File: config.mk
export PLATFORM = asap7
export DESIGN_NAME = pipeline_hazard_ctrl
export DESIGN_NICKNAME = d
export VERILOG_FILES = /design/src/rtl/pipeline_hazard_ctrl.sv
export SDC_FILE = /design/constraint.sdc
export NUM_CORES = 1
export LEC_CHECK = 0
export BUFFER_PORTS_ARGS = -buffer_cell BUFx2_ASAP7_75t_R
export CAP_MARGIN = 5
export CORE_MARGIN = 1.5
export CORE_UTILIZATION = 46
export CORNER = TC
export DETAILED_ROUTE_END_ITERATION = 7
export GPL_ROUTABILITY_DRIVEN = 0
export GPL_TIMING_DRIVEN = 0
export PLACE_DENSITY = 0.69
export SKIP_LAST_GASP = 1
export SLEW_MARGIN = 40
export SYNTH_ARGS = -nofsm -noshare
export SYNTH_HDL_FRONTEND = slang
export SYNTH_SLANG_ARGS = --single-unit
File: constraint.sdc
# times in ps, capacitances in fF
create_clock -name clk -period 380 [get_ports clk]
set_input_delay 38 -clock clk [delete_from_list [all_inputs] [get_ports clk]]
set_output_delay 38 -clock clk [all_outputs]
set_load 1 [all_outputs]
File: src/rtl/pipeline_hazard_ctrl.sv
// pipeline_hazard_ctrl: stall/flush sequencing for the 5-stage pipeline (load-use bubble, branch flush, memory freeze)
// Ports:
//   clk, rst                      clock, synchronous active-high reset
//   idex_memRead, idex_writeReg   load destination currently in ID/EX
//   ifid_rs1/rs2, ifid_use_rs1/2  source operands of the instruction in IF/ID
//   exmem_branch_taken            taken branch resolved in EX/MEM
//   exmem_memAccess, dmem_ready   memory access in EX/MEM and its completion
//   pc_write .. exmem_write       stage enables
//   ifid_flush, idex_flush        stage squash controls
//   stall_count, flush_count      saturating performance counters
//   mem_timeout                   sticky memory-wait timeout flag
module pipeline_hazard_ctrl #(
    parameter int CNT_W    = 16,
    parameter int MAX_WAIT = 64
) (
    input  logic             clk,
    input  logic             rst,
    input  logic             idex_memRead,
    input  logic [4:0]       idex_writeReg,
    input  logic [4:0]       ifid_rs1,
    input  logic [4:0]       ifid_rs2,
    input  logic             ifid_use_rs1,
    input  logic             ifid_use_rs2,
    input  logic             exmem_branch_taken,
    input  logic             exmem_memAccess,
    input  logic             dmem_ready,
    output logic             pc_write,
    output logic             ifid_write,
    output logic             idex_write,
    output logic             exmem_write,
    output logic             ifid_flush,
    output logic             idex_flush,
    output logic [CNT_W-1:0] stall_count,
    output logic [CNT_W-1:0] flush_count,
    output logic             mem_timeout
);
    localparam int WW = $clog2(MAX_WAIT + 1);

    typedef enum logic {RUN, MEM_WAIT} state_t;

    state_t        state, state_nx;
    logic [WW-1:0] wait_cnt;
    logic          mem_busy, load_use, go;

    always_comb begin
        mem_busy    = exmem_memAccess & ~dmem_ready;
        load_use    = idex_memRead & (idex_writeReg != 5'd0) &
                      ((ifid_use_rs1 & (ifid_rs1 == idex_writeReg)) |
                       (ifid_use_rs2 & (ifid_rs2 == idex_writeReg)));
        // go: pipeline is neither in reset nor frozen on memory
        go          = ~rst & ~mem_busy;
        state_nx    = mem_busy ? MEM_WAIT : RUN;
        // a taken branch squashes the load-use consumer, so it overrides the bubble
        pc_write    = go & (exmem_branch_taken | ~load_use);
        ifid_write  = go & (exmem_branch_taken | ~load_use);
        idex_write  = go;
        exmem_write = go;
        ifid_flush  = go & exmem_branch_taken;
        idex_flush  = go & (exmem_branch_taken | load_use);
    end

    always_ff @(posedge clk) begin
        if (rst) begin
            state       <= RUN;
            wait_cnt    <= '0;
            stall_count <= '0;
            flush_count <= '0;
            mem_timeout <= 1'b0;
        end else begin
            state    <= state_nx;
            wait_cnt <= !mem_busy ? WW'(0) :
                        state == RUN ? WW'(1) :
                        wait_cnt == WW'(MAX_WAIT) ? wait_cnt : wait_cnt + WW'(1);
            if (state == MEM_WAIT && mem_busy && wait_cnt == WW'(MAX_WAIT))
                mem_timeout <= 1'b1;
            if (!pc_write && !(&stall_count))
                stall_count <= stall_count + 1'b1;
            if (ifid_flush && !(&flush_count))
                flush_count <= flush_count + 1'b1;
        end
    end
endmodule
File: asap7_excerpts/config.mk
# Excerpt of asap7/config.mk
# The design's config.mk overrides what is set with ?=.
export DONT_USE_CELLS          = *x1p*_ASAP7* *xp*_ASAP7*
export DONT_USE_CELLS          += SDF* ICG*
export MIN_ROUTING_LAYER       ?= M2
export MIN_CLK_ROUTING_LAYER   ?= M4
export MAX_ROUTING_LAYER       ?= M7
File: asap7_excerpts/tech.lef
# Excerpt of asap7/lef/asap7_tech_1x_201209.lef
LAYER M1
  TYPE ROUTING ;
  DIRECTION VERTICAL ;
  PITCH 0.036 ;
  WIDTH 0.018 ;
END M1
LAYER M2
  TYPE ROUTING ;
  DIRECTION HORIZONTAL ;
  WIDTH 0.018 ;
  PITCH 0.045 0.036 ;
END M2
LAYER M3
  TYPE ROUTING ;
  DIRECTION VERTICAL ;
  PITCH 0.036 ;
  WIDTH 0.018 ;
END M3
LAYER M4
  TYPE ROUTING ;
  DIRECTION HORIZONTAL ;
  PITCH 0.048 ;
  WIDTH 0.024 ;
END M4
LAYER M5
  TYPE ROUTING ;
  DIRECTION VERTICAL ;
  PITCH 0.048 ;
  WIDTH 0.024 ;
END M5
LAYER M6
  TYPE ROUTING ;
  DIRECTION HORIZONTAL ;
  PITCH 0.064 ;
  WIDTH 0.032 ;
END M6
LAYER M7
  TYPE ROUTING ;
  DIRECTION VERTICAL ;
  PITCH 0.064 ;
  WIDTH 0.032 ;
  TYPE ROUTING ;
  DIRECTION VERTICAL ;
END M7
# Excerpt of asap7/lef/asap7sc7p5t_28_R_1x_220121a.lef
SITE asap7sc7p5t
  CLASS CORE ;
  SIZE 0.054 BY 0.270 ;
END asap7sc7p5t
File: asap7_excerpts/setRC.tcl
# Excerpt of asap7/setRC.tcl
# kohm/um and fF/um, for estimates until the routed wires are extracted.
set_layer_rc -layer M2 -resistance 4.62311E-02 -capacitance 1.84542E-01
set_layer_rc -layer M3 -resistance 3.63251E-02 -capacitance 1.53955E-01
set_layer_rc -layer M4 -resistance 2.03083E-02 -capacitance 1.89434E-01
set_layer_rc -layer M5 -resistance 1.93005E-02 -capacitance 1.71593E-01
set_layer_rc -layer M6 -resistance 1.18619E-02 -capacitance 1.76146E-01
set_layer_rc -layer M7 -resistance 1.25311E-02 -capacitance 1.47030E-01
set_wire_rc -signal -resistance 3.23151E-02 -capacitance 1.73323E-01
set_wire_rc -clock -resistance 5.13971E-02 -capacitance 1.44549E-01
File: asap7_excerpts/cells.lib
/* An excerpt, not the whole library; the values are those that the flow read. Cells: for some kinds
   of gate, the type with the most instances after synthesis of run 1. Some cells of the worst setup
   path after synthesis of run 1 are included. Some of that path's arcs have their delay table, in
   full. Of an arc's conditions, only those that set its delay on the path are kept. The other
   tables are samples, cut to their first index points. Units and nominal conditions, the same in
   each file, are given once. Other cells, attributes and tables are omitted. */
/* asap7/lib/NLDM/asap7sc7p5t_AO_RVT_TT_nldm_211120.lib.gz */
library (asap7sc7p5t_AO_RVT_TT_nldm_211120) {
  delay_model : table_lookup;
  capacitive_load_unit (1,ff);
  leakage_power_unit : "1pW";
  time_unit : "1ps";
  voltage_unit : "1V";
  input_threshold_pct_fall : 50;
  input_threshold_pct_rise : 50;
  nom_temperature : 25;
  nom_voltage : 0.7;
  output_threshold_pct_fall : 50;
  output_threshold_pct_rise : 50;
  slew_lower_threshold_pct_fall : 10;
  slew_lower_threshold_pct_rise : 10;
  slew_upper_threshold_pct_fall : 90;
  slew_upper_threshold_pct_rise : 90;
  operating_conditions (PVT_0P7V_25C) {
    process : 1;
    temperature : 25;
    voltage : 0.7;
  }
  lu_table_template (delay_template_7x7_x1) {
    variable_1 : input_net_transition;
    variable_2 : total_output_net_capacitance;
  }
  cell (AO22x2_ASAP7_75t_R) {
    area : 0.1458;
    pin (Y) {
      direction : output;
      function : "(A1 * A2) + (B1 * B2)";
      timing () {
        related_pin : "B1";
        timing_sense : positive_unate;
        timing_type : combinational;
        when : "(!A1 * A2 * B2)";
        cell_fall (delay_template_7x7_x1) {
          index_1 ("5, 10, 20, 40, 80, 160, 320");
          index_2 ("1.44, 2.88, 5.76, 11.52, 23.04, 46.08, 92.16");
          values ( \
            "26.075, 29.6046, 35.3945, 45.5473, 64.6496, 102.234, 177.153", \
            "27.6212, 31.1223, 36.8891, 47.0587, 66.1307, 103.716, 178.652", \
            "30.5679, 34.0833, 39.8921, 50.0502, 69.1624, 106.754, 181.677", \
            "37.2346, 40.7668, 46.4842, 56.6535, 75.8342, 113.368, 188.313", \
            "47.1087, 50.7805, 56.744, 67.0725, 86.2154, 123.825, 198.741", \
            "60.7316, 64.7755, 71.0233, 81.4097, 100.723, 138.477, 213.394", \
            "79.4971, 84.0362, 90.7997, 101.474, 120.797, 158.448, 233.59" \
          );
        }
      }
    }
    pin (A1) {
      direction : input;
      capacitance : 0.510194;
    }
    pin (A2) {
      direction : input;
      capacitance : 0.558678;
    }
    pin (B1) {
      direction : input;
      capacitance : 0.546109;
    }
    pin (B2) {
      direction : input;
      capacitance : 0.584891;
    }
  }
}
/* asap7/lib/NLDM/asap7sc7p5t_INVBUF_RVT_TT_nldm_220122.lib.gz */
library (asap7sc7p5t_INVBUF_RVT_TT_nldm_211120) {
  cell (INVx1_ASAP7_75t_R) {
    area : 0.04374;
    leakage_power () {
      value : 51.1588;
    }
    pin (Y) {
      direction : output;
      function : "!A";
    }
    pin (A) {
      direction : input;
      capacitance : 0.619928;
    }
  }
}
/* asap7/lib/NLDM/asap7sc7p5t_SEQ_RVT_TT_nldm_220123.lib */
library (asap7sc7p5t_SEQ_RVT_TT_nldm_220123) {
  lu_table_template (delay_template_7x7) {
    variable_1 : input_net_transition;
    variable_2 : total_output_net_capacitance;
  }
  power_lut_template (passive_power_template_7x1) {
    variable_1 : input_transition_time;
  }
  cell (DFFHQNx1_ASAP7_75t_R) {
    area : 0.2916;
    leakage_power () {
      value : 229.737;
    }
    pin (QN) {
      direction : output;
      function : "IQN";
      timing () {
        related_pin : "CLK";
        timing_sense : non_unate;
        timing_type : rising_edge;
        cell_fall (delay_template_7x7) {
          index_1 ("5, 10, 20, 40, 80, 160, 320");
          index_2 ("0.72, 1.44, 2.88, 5.76, 11.52, 23.04, 46.08");
          values ( \
            "45.3965, 50.6291, 58.9449, 71.3712, 92.0028, 130.155, 205.035", \
            "47.1353, 52.3665, 60.6831, 73.1098, 93.7363, 131.906, 206.78", \
            "50.4067, 55.6394, 63.9543, 76.3841, 97.0178, 135.181, 210.049", \
            "56.0443, 61.2689, 69.5821, 82.014, 102.663, 140.816, 215.688", \
            "63.7522, 69.0054, 77.3232, 89.7627, 110.403, 148.556, 223.446", \
            "74.2208, 79.4393, 87.7537, 100.194, 120.85, 159.017, 233.905", \
            "88.24, 93.4425, 101.744, 114.199, 134.848, 173.039, 247.907" \
          );
        }
      }
    }
    pin (CLK) {
      direction : input;
      capacitance : 0.474736;
      internal_power () {
        when : "(!D * !QN)";
        fall_power (passive_power_template_7x1) {
          index_1 ("5, 10");
          values ( \
            "0.573837, 0.570405" \
          );
        }
      }
    }
    pin (D) {
      direction : input;
      capacitance : 0.558822;
    }
    ff (IQN,IQNN) {
      clocked_on : "CLK";
      next_state : "!D";
    }
  }
}
/* asap7/lib/NLDM/asap7sc7p5t_SIMPLE_RVT_TT_nldm_211120.lib.gz */
library (asap7sc7p5t_SIMPLE_RVT_TT_nldm_211120) {
  power_lut_template (power_template_7x7_x1) {
    variable_1 : input_transition_time;
    variable_2 : total_output_net_capacitance;
  }
  cell (AND3x1_ASAP7_75t_R) {
    area : 0.08748;
    leakage_power () {
      value : 100.76;
    }
    pin (Y) {
      direction : output;
      function : "(A * B * C)";
      internal_power () {
        related_pin : "C";
        rise_power (power_template_7x7_x1) {
          index_1 ("5, 10, 20");
          index_2 ("0.72, 1.44, 2.88");
          values ( \
            "0.0961498, 0.100344, 0.104852", \
            "0.092988, 0.09699, 0.101525", \
            "0.0883267, 0.0919577, 0.0942104" \
          );
        }
      }
    }
    pin (A) {
      direction : input;
      capacitance : 0.589755;
    }
    pin (B) {
      direction : input;
      capacitance : 0.553015;
    }
    pin (C) {
      direction : input;
      capacitance : 0.55229;
    }
  }
}
# Word-level counts from Yosys, hierarchy flattened
# Index checks and enable logic that the tools add are counted.
[classes]
mux = 3
n_reduce_logical = 12
eq_ne = 4
bitwise = 17
n_addsub = 3
[ops]
columns = ["cell", "n"]
rows = [
  ["16-bit by 1-bit adder with 16-bit output, second input constant", 2],
  ["16-bit AND reduction", 2],
  ["5-bit equality test", 2],
  ["1-bit AND", 9],
  ["7-bit by 1-bit adder with 7-bit output, second input constant", 1],
  ["7-bit equality test, second input constant", 1],
  ["1-bit inverter", 5],
  ["5-bit nonzero test", 1],
  ["1-bit logical AND", 4],
  ["1-bit logical NOT", 3],
  ["1-bit 2-to-1 mux", 3],
  ["1-bit bitwise OR", 3],
  ["3-bit OR reduction", 1],
  ["2-bit inequality test, second input constant", 1],
  ["2-bit OR reduction", 1],
]
[word_totals]
output_inout_bits = 39
word_cells = 45
in_bits = 23
reg_bits = 41

# Longest topological paths before layout
# Gate-level depths: netlist of run 1.
[depth]
depth_word = 9
ltp_mapped = 9
mapped_depth_nobuf = 6

# Worst setup path after synthesis of run 1
# OpenSTA, ideal clock, no wires.
[synth_timing]
path_type = "register to register"
from = "register stall_count[11]"
to = "register stall_count[12]"
n_path_buf = 1
synth_period_minus_slack_ps = 310.9
stages_incl_launch_ff = 8
path_slack_ps = 69.1
required_ps = 359.8
arrival_ps = 290.7
setup_time_ps = 20.2
cell_sequence = "DFFHQNx1 > OR4x1 > OR5x1 > AND2x2 > AO22x2 > BUFx12f > NAND2x2 > AND3x2"
[synth_between]
elab_chain_len = 3
word_cells_on_any_way = 4
classes_between = "1 x add/sub; 3 x reduce/logical"
[synth_lines]
columns = ["item", "line_no", "text"]
rows = [
  ["start, declared", "33", "output logic [CNT_W-1:0] stall_count,"],
  ["start signal, assigned", "77", "stall_count <= stall_count + 1'b1;"],
  ["branches (longest 3 deep; another with 16-bit by 1-bit adder with 16-bit output)", "--", ""],
]
# Several ways; the timed one is not identified.
# A chain may end at the register's enable or synchronous reset.

# Worst setup path in the final report of run 1
[layout_timing]
from = "register stall_count[0]"
to = "register stall_count[12]"
# The elaborated chain is that of the path after synthesis.

# Cells and area after synthesis of run 1, for the excerpt's cell types
[synth_cells_by_type]
columns = ["cell", "n", "total_area_um2"]
rows = [
  ["DFFHQNx1", 41, 11.956],
  ["INVx1", 41, 1.793],
  ["AND3x1", 21, 1.837],
  ["AO22x2", 1, 0.146],
  ["other types (24)", 150, 15.863],
  ["total", 254, 31.595],
]

# Worst setup path after synthesis of run 1, arc by arc
# OpenSTA, ideal clock, no wires.
[synth_path_start]
path_type = "register to register"
launch_clk_at_ps = 0.0
[synth_path_arcs]
columns = ["cell", "pins", "edge_in_out", "input_transition_ps", "output_load_fF", "cell_delay_ps"]
rows = [
  ["DFFHQNx1", "CLK to QN", "rise to fall", 0.0, 4.78, 65.4],
  ["OR4x1", "A to Y", "fall to fall", 46.9, 2.58, 51.4],
  ["OR5x1", "E to Y", "fall to fall", 27.2, 1.08, 51.9],
  ["AND2x2", "B to Y", "fall to fall", 19.0, 0.54, 22.1],
  ["AO22x2", "B1 to Y", "fall to fall", 7.1, 4.92, 34.3],
  ["BUFx12f", "A to Y", "fall to fall", 23.0, 12.79, 25.3],
  ["NAND2x2", "A to Y", "fall to rise", 13.3, 1.11, 12.5],
  ["AND3x2", "B to Y", "rise to rise", 15.8, 0.56, 27.8],
]
[synth_path_end]
arrival_ps = 290.7
required_ps = 359.8
path_slack_ps = 69.1

==> out/results.ini, run 1 <==
[floorplan]
die_w_microns=11.3
core.rowCount=30
io-pin-count=62
fp.dieArea_sq_um=127
die_height_microns=11.3
initial_cell_density_of_the_core_pct=47.2
core_sq_um=66.9

[synth]
fraction_of_synthesis_flops_using_an_asynchronous_set_or_reset_pin_pct=0
syn-instance-count=254
syn_area_sq_um=31.6
postSynthNetCount=277
synth_top_flop_cell=DFFHQNx1_ASAP7_75t_R
yosys_register_bits=41
syn_area_per_cell_sq_um=0.124
post-synth-top-area-cell=DFFHQNx1_ASAP7_75t_R
yosys.area.top_type_share_pct=37.8
synth_commonest_cells=DFFHQNx1_ASAP7_75t_R, INVx1_ASAP7_75t_R, AND3x1_ASAP7_75t_R
ys_types=28
synth_seq_area_share_pct=37.8
ys.warnings.count=1
cells_taking_the_most_area_after_synthesis=DFFHQNx1_ASAP7_75t_R, XNOR2x2_ASAP7_75t_R, AND3x1_ASAP7_75t_R

[drt]
dr_wl_m3_microns=282
detailedRoute.firstIterationViolations=36
vias_after_detailed_routing=2366
dr_wl_m4_microns=72
drtPass1Iterations=3
wirelength_m2_microns=237
drc=0
post_drt_via_cell_ratio=6.16
wl_microns=611
drt.antenna.violating_nets=0
wire_per_inst_microns=1.59

[global_routing]
use_m2_pct=12.7
global_route_wire_length_before_repair_microns=1010
globalRoute.totalOverflow=0
grt.busiest_layer=M2
grtUsagem4_pct=3.73
track_usage_pct=6.17
first_global_vias=2289
gr-usage-m3_pct=11.8
pin_count_of_the_biggest_net_entering_global_routing=13

[pwr]
power.sequential.fraction_pct=58.1
switching_power_uw=57.3
clock_power_share_pct=28.5
switching_share_pct=25.6
vdd.ir_drop.worst_mv=1.87
total_leakage_power_uw=0.0358
cell_internal_power_dissipation_uw=167
comb_power_share_pct=13.4
p_per_area_mw_per_mm2=5820

[clock_tree]
htree_num_levels=2
cts-buffers-inserted=5
clk_pin_slew_ps=39
cts.path.max_buffers=2
clock_sinks=41
ctsResizeCount=0
cts_tree=done
clock_latency_ps=55
ctsRootBufferMaster=BUFx2_ASAP7_75t_R

[setup_path]
crit_arrival_ps=382
worstReg2RegEnd=stall_count[12]
crit_slowest_cell=DFFHQNx1_ASAP7_75t_R
worst_setup_path_start_kind=flip-flop
worst-endpoint-required_ps=422
slowest_delay_ps=74
end_kind=flip-flop
cell_with_the_most_instances_on_the_worst_path=OR5x1_ASAP7_75t_R
rrSetupSlack_ps=40
rr_startpoint=stall_count[0]
crit_chain=OR5x1 > OR5x1 > AND2x2 > AO22x2 > BUFx12f > NAND2x2 > AND3x2
critPathLaunch=stall_count[0]
r2r_cells=7
worstPathMaxFanout=10
crit_path_kind=flip-flop to flip-flop
worst_setup_path_endpoint=stall_count[12]

[timing]
max_freq_mhz=2940
layout_setup_ws_ps=40.0
hold_violations=0
finClkSkew_ps=5.90
final_min_period_over_clock_period_pct=89.5
setup_repair_after_global_routing_missed_its_margin=false
timing.final.setup_violations=0
maxSlewViolCount=0
fin_crit_ps=340
whs_ps=6.19
worstMarginPinSlew_ps=61.1
max-slew-margin-rel_pct=80.9
tns_ps=0

[layout]
antenna_cells=0
layout-drive-gt1-share_pct=40.4
layout.cells.non_filler=384
synthToLayoutAreaGrowth_pct=21.8
nets=346
fillers=400
post-route-util_pct=57.5

[run]
timing.max_cap.violations=0

[worst_hold_path]
hold_removal_path_class=input pin to flip-flop

[placed_design]
dp_worst_setup_slack_ps=50.8
port_buffers=60
placed_cells_incl_taps=374
detailed_place_hpwl_microns=494

[outcome]
result_of_the_run=completed

[state kept, by name, indices dropped and copies added, names as in the netlist]
register / flops
mem_timeout: 1
state: 1
wait_cnt: 7
stall_count: 16
flush_count: 16
[cell type report]
class | count | area (sq um) | area share (%)
Inverter | 41 | 1.79 | 4.66
Tap cell | 60 | 1.75 | 4.55
Clock buffer | 7 | 0.554 | 1.44
Sequential cell | 41 | 12.0 | 31.1
Timing Repair Buffer | 62 | 4.52 | 11.7
Multi-Input combinational cell | 162 | 16.8 | 43.7
Buffer | 10 | 1.04 | 2.69
Clock inverter | 1 | 0.0729 | 0.189
[power groups by stage]
stage	clock, uW	combinational, uW	sequential [uW]
2_1_floorplan	0	20.4	136
3_3_place_gp	0	29.6	136
3_5_place_dp	0	29.8	136
4_1_cts	64.8	30.2	130
5_1_grt	68.8	31.4	130
6_report	63.9	29.9	130
[through the flow]
| step | power [uW] | area, sq um |
|---|---|---|
| after floorplan | 156 | 31.6 |
| after global placement | 166 | 37.7 |
| final | 224 | 38.5 |
| after global routing | 230 | 38.5 |
| after CTS | 225 | 38.5 |
| after detailed placement | 166 | 37.7 |
[worst min path at each step]
stage,cells after the start,startpoint,end
2_1_floorplan,1,exmem_memAccess,state
3_3_place_gp,1,mem_timeout,mem_timeout
3_5_place_dp,1,mem_timeout,mem_timeout
4_1_cts,3,dmem_ready,state
5_1_grt,3,dmem_ready,state
6_report,3,dmem_ready,state
[layout by cell type (no fill, tap or decap)]
| cell | netlist | final |
|---|---|---|
| OR3x1_ASAP7_75t_R | 11 | 11 |
| INVx1_ASAP7_75t_R | 41 | 41 |
| OAI21x1_ASAP7_75t_R | 8 | 8 |
| NAND2x2_ASAP7_75t_R | 4 | 4 |
| OAI22x1_ASAP7_75t_R | 1 | 1 |
| BUFx3_ASAP7_75t_R | 3 | 3 |
| BUFx12f_ASAP7_75t_R | 1 | 1 |
| BUFx6f_ASAP7_75t_R | 1 | 1 |
| OR4x1_ASAP7_75t_R | 13 | 13 |
| XNOR2x2_ASAP7_75t_R | 14 | 14 |
| OR2x2_ASAP7_75t_R | 8 | 8 |
| BUFx4f_ASAP7_75t_R | 0 | 1 |
| AO22x2_ASAP7_75t_R | 1 | 1 |
| DFFHQNx1_ASAP7_75t_R | 41 | 41 |
| OR5x1_ASAP7_75t_R | 4 | 4 |
| AOI21x1_ASAP7_75t_R | 6 | 6 |
| AND2x2_ASAP7_75t_R | 6 | 6 |
| AO21x1_ASAP7_75t_R | 12 | 12 |
| OA21x2_ASAP7_75t_R | 2 | 2 |
| AND3x2_ASAP7_75t_R | 8 | 8 |
| BUFx2_ASAP7_75t_R | 5 | 73 |
| AO21x2_ASAP7_75t_R | 2 | 2 |
| AND3x1_ASAP7_75t_R | 21 | 21 |
| AND4x1_ASAP7_75t_R | 7 | 7 |
| NOR2x1_ASAP7_75t_R | 8 | 8 |
| AO32x1_ASAP7_75t_R | 1 | 1 |
| NOR3x1_ASAP7_75t_R | 1 | 1 |
| OA211x2_ASAP7_75t_R | 6 | 6 |
| INVx3_ASAP7_75t_R | 0 | 1 |
| NAND2x1_ASAP7_75t_R | 18 | 18 |
[critical path: cells and delay by family, from the launching register on]
| family | cells | cell delay [ps] |
|---|---|---|
| AND/OR/NAND/NOR | 5 | 186 |
| flip-flops | 1 | 74 |
| AO/OA/AOI/OAI | 1 | 35 |
| buffers and inverters | 1 | 25 |
[routing by layer]
layer	part of all wire, %	vias up
M3	46	118
M7	0	-
M1	-	990
M5	2.9	0
M6	0	0
M2	39	1225
M4	12	33
[cell families after synthesis]
group,Yosys count,share of synthesized area [%]
AO/OA/AOI/OAI,39,13.3
XOR/XNOR,14,7.11
buffers and inverters,51,8.95
flip-flops,41,37.8
AND/OR/NAND/NOR,109,32.8
[repair_timing]
action | CTS | global route
hold endpoints to repair | 3 | 0
hold buffers | 2 | 0
setup buffers | 0 | 0
Power figures use the tool's default switching activity.
==> run 2: changes to the inputs <==
--- a/config.mk
+++ b/config.mk
@@ -10,12 +10,13 @@
 export CORE_MARGIN = 1.5
 export CORE_UTILIZATION = 46
 export CORNER = TC
+export CTS_BUF_LIST = BUFx2_ASAP7_75t_R
 export DETAILED_ROUTE_END_ITERATION = 7
 export GPL_ROUTABILITY_DRIVEN = 0
 export GPL_TIMING_DRIVEN = 0
 export PLACE_DENSITY = 0.69
 export SKIP_LAST_GASP = 1
-export SLEW_MARGIN = 40
+export SLEW_MARGIN = 0
 export SYNTH_ARGS = -nofsm -noshare
 export SYNTH_HDL_FRONTEND = slang
 export SYNTH_SLANG_ARGS = --single-unit
==> run 2 against run 1 <==
Compared with the run above: clock power down 5.9%; critical path type unchanged; fmax about the same; sequential cell count stayed put; utilization fell by 0.087 points; sequential power about the same; critical endpoint unchanged.
==> out/results.ini, run 2 (same netlist as run 1, synthesis figures left out) <==
[timing]
fin_crit_ps=340  ; +0.00120 ps
layout_setup_ws_ps=40.0  ; -0.00120 ps
final_min_period_over_clock_period_pct=89.5  ; about the same
setup_repair_after_global_routing_missed_its_margin=false
max-slew-margin-rel_pct=80.7  ; -0.19 points
maxSlewViolCount=0  ; unchanged
max_freq_mhz=2940  ; about the same
finClkSkew_ps=5.90  ; +0.000910 ps
hold_violations=0  ; unchanged
tns_ps=0  ; unchanged
timing.final.setup_violations=0  ; unchanged
worstMarginPinSlew_ps=61.7  ; +0.621 ps

[floorplan]
die_w_microns=11.3  ; unchanged
fp.dieArea_sq_um=127  ; unchanged
initial_cell_density_of_the_core_pct=47.2  ; unchanged
core.rowCount=30  ; unchanged
die_height_microns=11.3  ; unchanged
io-pin-count=62  ; unchanged
core_sq_um=66.9  ; unchanged

[pwr]
vdd.ir_drop.worst_mv=2.14  ; +14%
p_per_area_mw_per_mm2=5730  ; -1.5%
total_leakage_power_uw=0.0357  ; -0.24%

[global_routing]
pin_count_of_the_biggest_net_entering_global_routing=13  ; unchanged
globalRoute.totalOverflow=0  ; unchanged
global_route_wire_length_before_repair_microns=1010  ; unchanged
track_usage_pct=6.17  ; unchanged
first_global_vias=2289  ; unchanged

[layout]
layout-drive-gt1-share_pct=40.4  ; unchanged
antenna_cells=0  ; unchanged
final_cell_mix=BUFx2_ASAP7_75t_R, INVx1_ASAP7_75t_R, DFFHQNx1_ASAP7_75t_R, AND3x1_ASAP7_75t_R, NAND2x1_ASAP7_75t_R
nets=346  ; unchanged
final_area_sq_um=38.4  ; -0.15%
fillers=399  ; -0.25%
layout_top_registers=flush_count (16), stall_count (16), wait_cnt (7)
synthToLayoutAreaGrowth_pct=21.6
layout.cells.non_filler=384  ; unchanged
final_common_cell=BUFx2_ASAP7_75t_R

[clock_tree]
cts_tree=done
cts.path.max_buffers=2  ; unchanged
clock_latency_ps=55  ; about the same
cts-buffers-inserted=5  ; unchanged
htree_num_levels=2  ; unchanged
ctsRootBufferMaster=BUFx2_ASAP7_75t_R
clk_pin_slew_ps=39  ; about the same
cts_setup_buffers=0  ; unchanged
clock_sinks=41  ; unchanged

[setup_path]
critPathLaunch=stall_count[0]
worstPathMaxFanout=10  ; unchanged
rr_startpoint=stall_count[0]
worst_setup_path_start_kind=flip-flop
crit_path_kind=flip-flop to flip-flop
end_kind=flip-flop
crit_arrival_ps=382  ; about the same
worst-endpoint-required_ps=422  ; about the same

[placed_design]
dp_worst_setup_slack_ps=50.8  ; unchanged
detailed_place_hpwl_microns=494  ; unchanged
placed_cells_incl_taps=374  ; unchanged
port_buffers=60  ; unchanged
placed_cell_area_sq_um=37.7  ; unchanged

[drt]
post_drt_via_cell_ratio=6.17  ; +0.17%
drt.antenna.violating_nets=0  ; unchanged
drtPass1Iterations=3  ; unchanged
vias_after_detailed_routing=2370  ; +0.17%
drc=0  ; unchanged
wl_microns=610  ; -0.16%
detailedRoute.firstIterationViolations=40  ; +11%
wire_per_inst_microns=1.59  ; -0.16%

[outcome]
result_of_the_run=completed

[worst_hold_path]
hold_removal_path_class=input pin to flip-flop
holdCritStartpoint=dmem_ready

[run]
timing.max_cap.violations=0  ; unchanged

[run 2: cell count changes in the layout (fill, tap and decap cells not counted), sizes merged]
cell	change
BUF	-1
INV	+1
[run 2: path summary, 6_finish.rpt]
| kind | endpoint | cells past startpoint | slack [ps] |
|---|---|---|---|
| worst max-delay path | stall_count[12] | 7 | 40 |
| worst min register to register | mem_timeout | 1 | 51 |
| worst min-delay path | state | 3 | 6 |
| worst max register to register | stall_count[12] | 7 | 40 |
[run 2: metrics by stage]
| stage | hold WS (ps) | total power [uW] | util, % |
|---|---|---|---|
| floorplan | 41.7 | 156 | - |
| global placement | 52.4 | 166 | 56.4 |
| detailed placement | 52.4 | 166 | 56.4 |
| CTS | 4.99 | 221 | 57.4 |
| global route | 4.64 | 226 | 57.4 |
| finish | 6.19 | 220 | 57.4 |
[run 2: critical path, cell delays in order (launching register included)]
cell	delay (ps)
DFFHQNx1_ASAP7_75t_R	74
OR5x1_ASAP7_75t_R	63
OR5x1_ASAP7_75t_R	55
AND2x2_ASAP7_75t_R	23
AO22x2_ASAP7_75t_R	35
BUFx12f_ASAP7_75t_R	25
NAND2x2_ASAP7_75t_R	15
AND3x2_ASAP7_75t_R	29
[run 2: layer usage]
layer  track usage, %  wire length (microns)
M4               3.73                     72
M6                  0                      0
M5               2.03                     18
M3               11.8                    282
M7                  0                      0
M2               12.7                    236
[run 2: repair_timing]
item	CTS	global route
hold buffers	2	0
resized for setup	0	0
hold endpoints to repair	3	0
[run 2: power breakdown]
group / internal (uW) / switching [uW]
combinational: 16.4 / 13.5
clock: 17.8 / 42.3
sequential: 128 / 1.76
total: 163 / 57.5
[run 2: final cells by class]
cell class,instances,area (sq um),share of cell area [%]
timing repair buffer,62,4.52,11.8
multi-input combinational,162,16.8,43.7
sequential,41,12.0,31.1
buffer,10,1.04,2.69
clock inverter,2,0.131,0.341
tap,60,1.75,4.55
clock buffer,6,0.437,1.14
inverter,41,1.79,4.67
==> run 3: changes to the inputs <==
--- a/config.mk
+++ b/config.mk
@@ -7,14 +7,15 @@
 export LEC_CHECK = 0
 export BUFFER_PORTS_ARGS = -buffer_cell BUFx2_ASAP7_75t_R
 export CAP_MARGIN = 5
+export CORE_ASPECT_RATIO = 0.8
 export CORE_MARGIN = 1.5
-export CORE_UTILIZATION = 46
+export CORE_UTILIZATION = 35
 export CORNER = TC
 export CTS_BUF_LIST = BUFx2_ASAP7_75t_R
 export DETAILED_ROUTE_END_ITERATION = 7
 export GPL_ROUTABILITY_DRIVEN = 0
 export GPL_TIMING_DRIVEN = 0
-export PLACE_DENSITY = 0.69
+export PLACE_DENSITY = 0.56
 export SKIP_LAST_GASP = 1
 export SLEW_MARGIN = 0
 export SYNTH_ARGS = -nofsm -noshare
==> run 3 against run 2 <==
Compared with the run above: critical path depth is the same; clock power shrank 3%; utilization shrank 14 points; hold slack lost 0.37 ps; via count grew 1.9%; critical path type unchanged.
==> out/results.ini, run 3 (same netlist as run 1, synthesis figures left out) <==
[global_routing]
globalRoute.totalOverflow=0  ; unchanged
first_global_vias=2292  ; +0.13%
track_usage_pct=5.05  ; -1.1 points
global_route_wire_length_before_repair_microns=1040  ; +3.1%
pin_count_of_the_biggest_net_entering_global_routing=13  ; unchanged

[timing]
timing.final.setup_violations=0  ; unchanged
tns_ps=0  ; unchanged
finClkSkew_ps=6.14  ; +0.235 ps
fin_crit_ps=336  ; -3.93 ps
max_freq_mhz=2980  ; +1.2%
final_min_period_over_clock_period_pct=88.4  ; -1.0 points
setup_repair_after_global_routing_missed_its_margin=false
whs_ps=5.83  ; -0.366 ps
worstMarginPinSlew_ps=59.2  ; -2.50 ps
maxSlewViolCount=0  ; unchanged
hold_violations=0  ; unchanged
max-slew-margin-rel_pct=81.5  ; +0.78 points

[setup_path]
worstPathMaxFanout=10  ; unchanged
crit_arrival_ps=378  ; -4 ps
worst-endpoint-required_ps=422  ; about the same
worst_setup_path_start_kind=flip-flop
end_kind=flip-flop
crit_path_kind=flip-flop to flip-flop

[outcome]
result_of_the_run=completed

[floorplan]
die_w_microns=13.6  ; +21%
core.rowCount=31  ; +3.3%
io-pin-count=62  ; unchanged
die_height_microns=11.5  ; +1.9%
fp.dieArea_sq_um=157  ; +23%
core_sq_um=88.6  ; +32%
initial_cell_density_of_the_core_pct=35.7  ; -12 points

[layout]
final_common_cell=BUFx2_ASAP7_75t_R
layout_top_registers=flush_count (16), stall_count (16), wait_cnt (7)
synthToLayoutAreaGrowth_pct=21.6  ; unchanged
layout-drive-gt1-share_pct=40.2  ; -0.18 points
final_area_sq_um=38.4  ; unchanged
antenna_cells=0  ; unchanged
post-route-util_pct=43.4  ; -14 points
final_cell_mix=BUFx2_ASAP7_75t_R, INVx1_ASAP7_75t_R, DFFHQNx1_ASAP7_75t_R, AND3x1_ASAP7_75t_R, NAND2x1_ASAP7_75t_R
nets=346  ; unchanged

[clock_tree]
clock_latency_ps=55  ; about the same
cts.path.max_buffers=2  ; unchanged
cts_tree=done
htree_num_levels=2  ; unchanged
cts-buffers-inserted=5  ; unchanged
clk_pin_slew_ps=40  ; about the same
ctsResizeCount=0  ; unchanged
ctsRootBufferMaster=BUFx2_ASAP7_75t_R
clock_sinks=41  ; unchanged

[pwr]
totalPowerFinal_uw=218  ; -0.85%
vdd.ir_drop.worst_mv=1.77  ; -18%
total_leakage_power_uw=0.0357  ; -0.12%
p_per_area_mw_per_mm2=5680  ; -0.85%

[drt]
wire_per_inst_microns=1.70  ; +6.8%
drc=0  ; unchanged
drtPass1Iterations=2  ; -1
wl_microns=653  ; +7.0%
post_drt_via_cell_ratio=6.28  ; +1.7%
vias_after_detailed_routing=2416  ; +1.9%
detailedRoute.firstIterationViolations=48  ; +20%
drt.antenna.violating_nets=0  ; unchanged

[worst_hold_path]
hold_removal_path_class=input pin to flip-flop

[run]
timing.max_cap.violations=0  ; unchanged

[placed_design]
detailed_place_hpwl_microns=517  ; +4.8%
port_buffers=60  ; unchanged
placed_cell_area_sq_um=37.8  ; +0.15%

## run 3: cell count changes in the layout (fill, tap and decap cells not counted)
cell,before,now
BUFx2_ASAP7_75t_R,73,72
INVx3_ASAP7_75t_R,1,0
INVx4_ASAP7_75t_R,0,1
## run 3: power by group
part / internal (uW) / leakage, uW / switching [uW]
clock network: 15.5 / 0.000495 / 42.7
logic: 16.4 / 0.0262 / 13.6
registers: 128 / 0.00900 / 1.69
## run 3: worst max-delay path, stage by stage, from the launching register on
cell and delay [ps]:
DFFHQNx1_ASAP7_75t_R 72, OR5x1_ASAP7_75t_R 62, OR5x1_ASAP7_75t_R 55, AND2x2_ASAP7_75t_R 23, AO22x2_ASAP7_75t_R 35, BUFx12f_ASAP7_75t_R 26
NAND2x2_ASAP7_75t_R 15, AND3x2_ASAP7_75t_R 28
## run 3: cell type report
cell class,instances,area (sq um)
Sequential cell,41,12.0
Clock inverter,2,0.146
Clock buffer,5,0.365
Tap cell,62,1.81
Fill cell,479,50.2
Multi-Input combinational cell,162,16.8
Inverter,41,1.79
Timing Repair Buffer,62,4.52
Buffer,10,1.04
## run 3: final timing paths
check                               startpoint               to  slack, ps  cells after the start
worst max-delay path            stall_count[0]  stall_count[12]         44                      7
worst min register to register     mem_timeout      mem_timeout         54                      1
worst min-delay path                dmem_ready            state          6                      3
worst max register to register  stall_count[0]  stall_count[12]         44                      7
## run 3: repair_timing
item / CTS / global route
endpoints found under the hold margin: 3 / 0
hold buffers: 2 / 0
setup endpoints to repair: 0 / 0
setup buffers: 0 / 0
## run 3: per-stage QoR
step,setup WS (ps),std cells
finish,43.9,385
global route,35.9,385
CTS,46.1,385
detailed placement,50.7,376
global placement,51.3,376
floorplan,69.1,254
## run 3: per-layer routing
metal | global-route usage [%] | routed length, microns
M5 | 2.03 | 41
M7 | 0 | 0
M6 | 0 | 0
M2 | 11.6 | 280
M3 | 9.09 | 287
M4 | 2.13 | 43
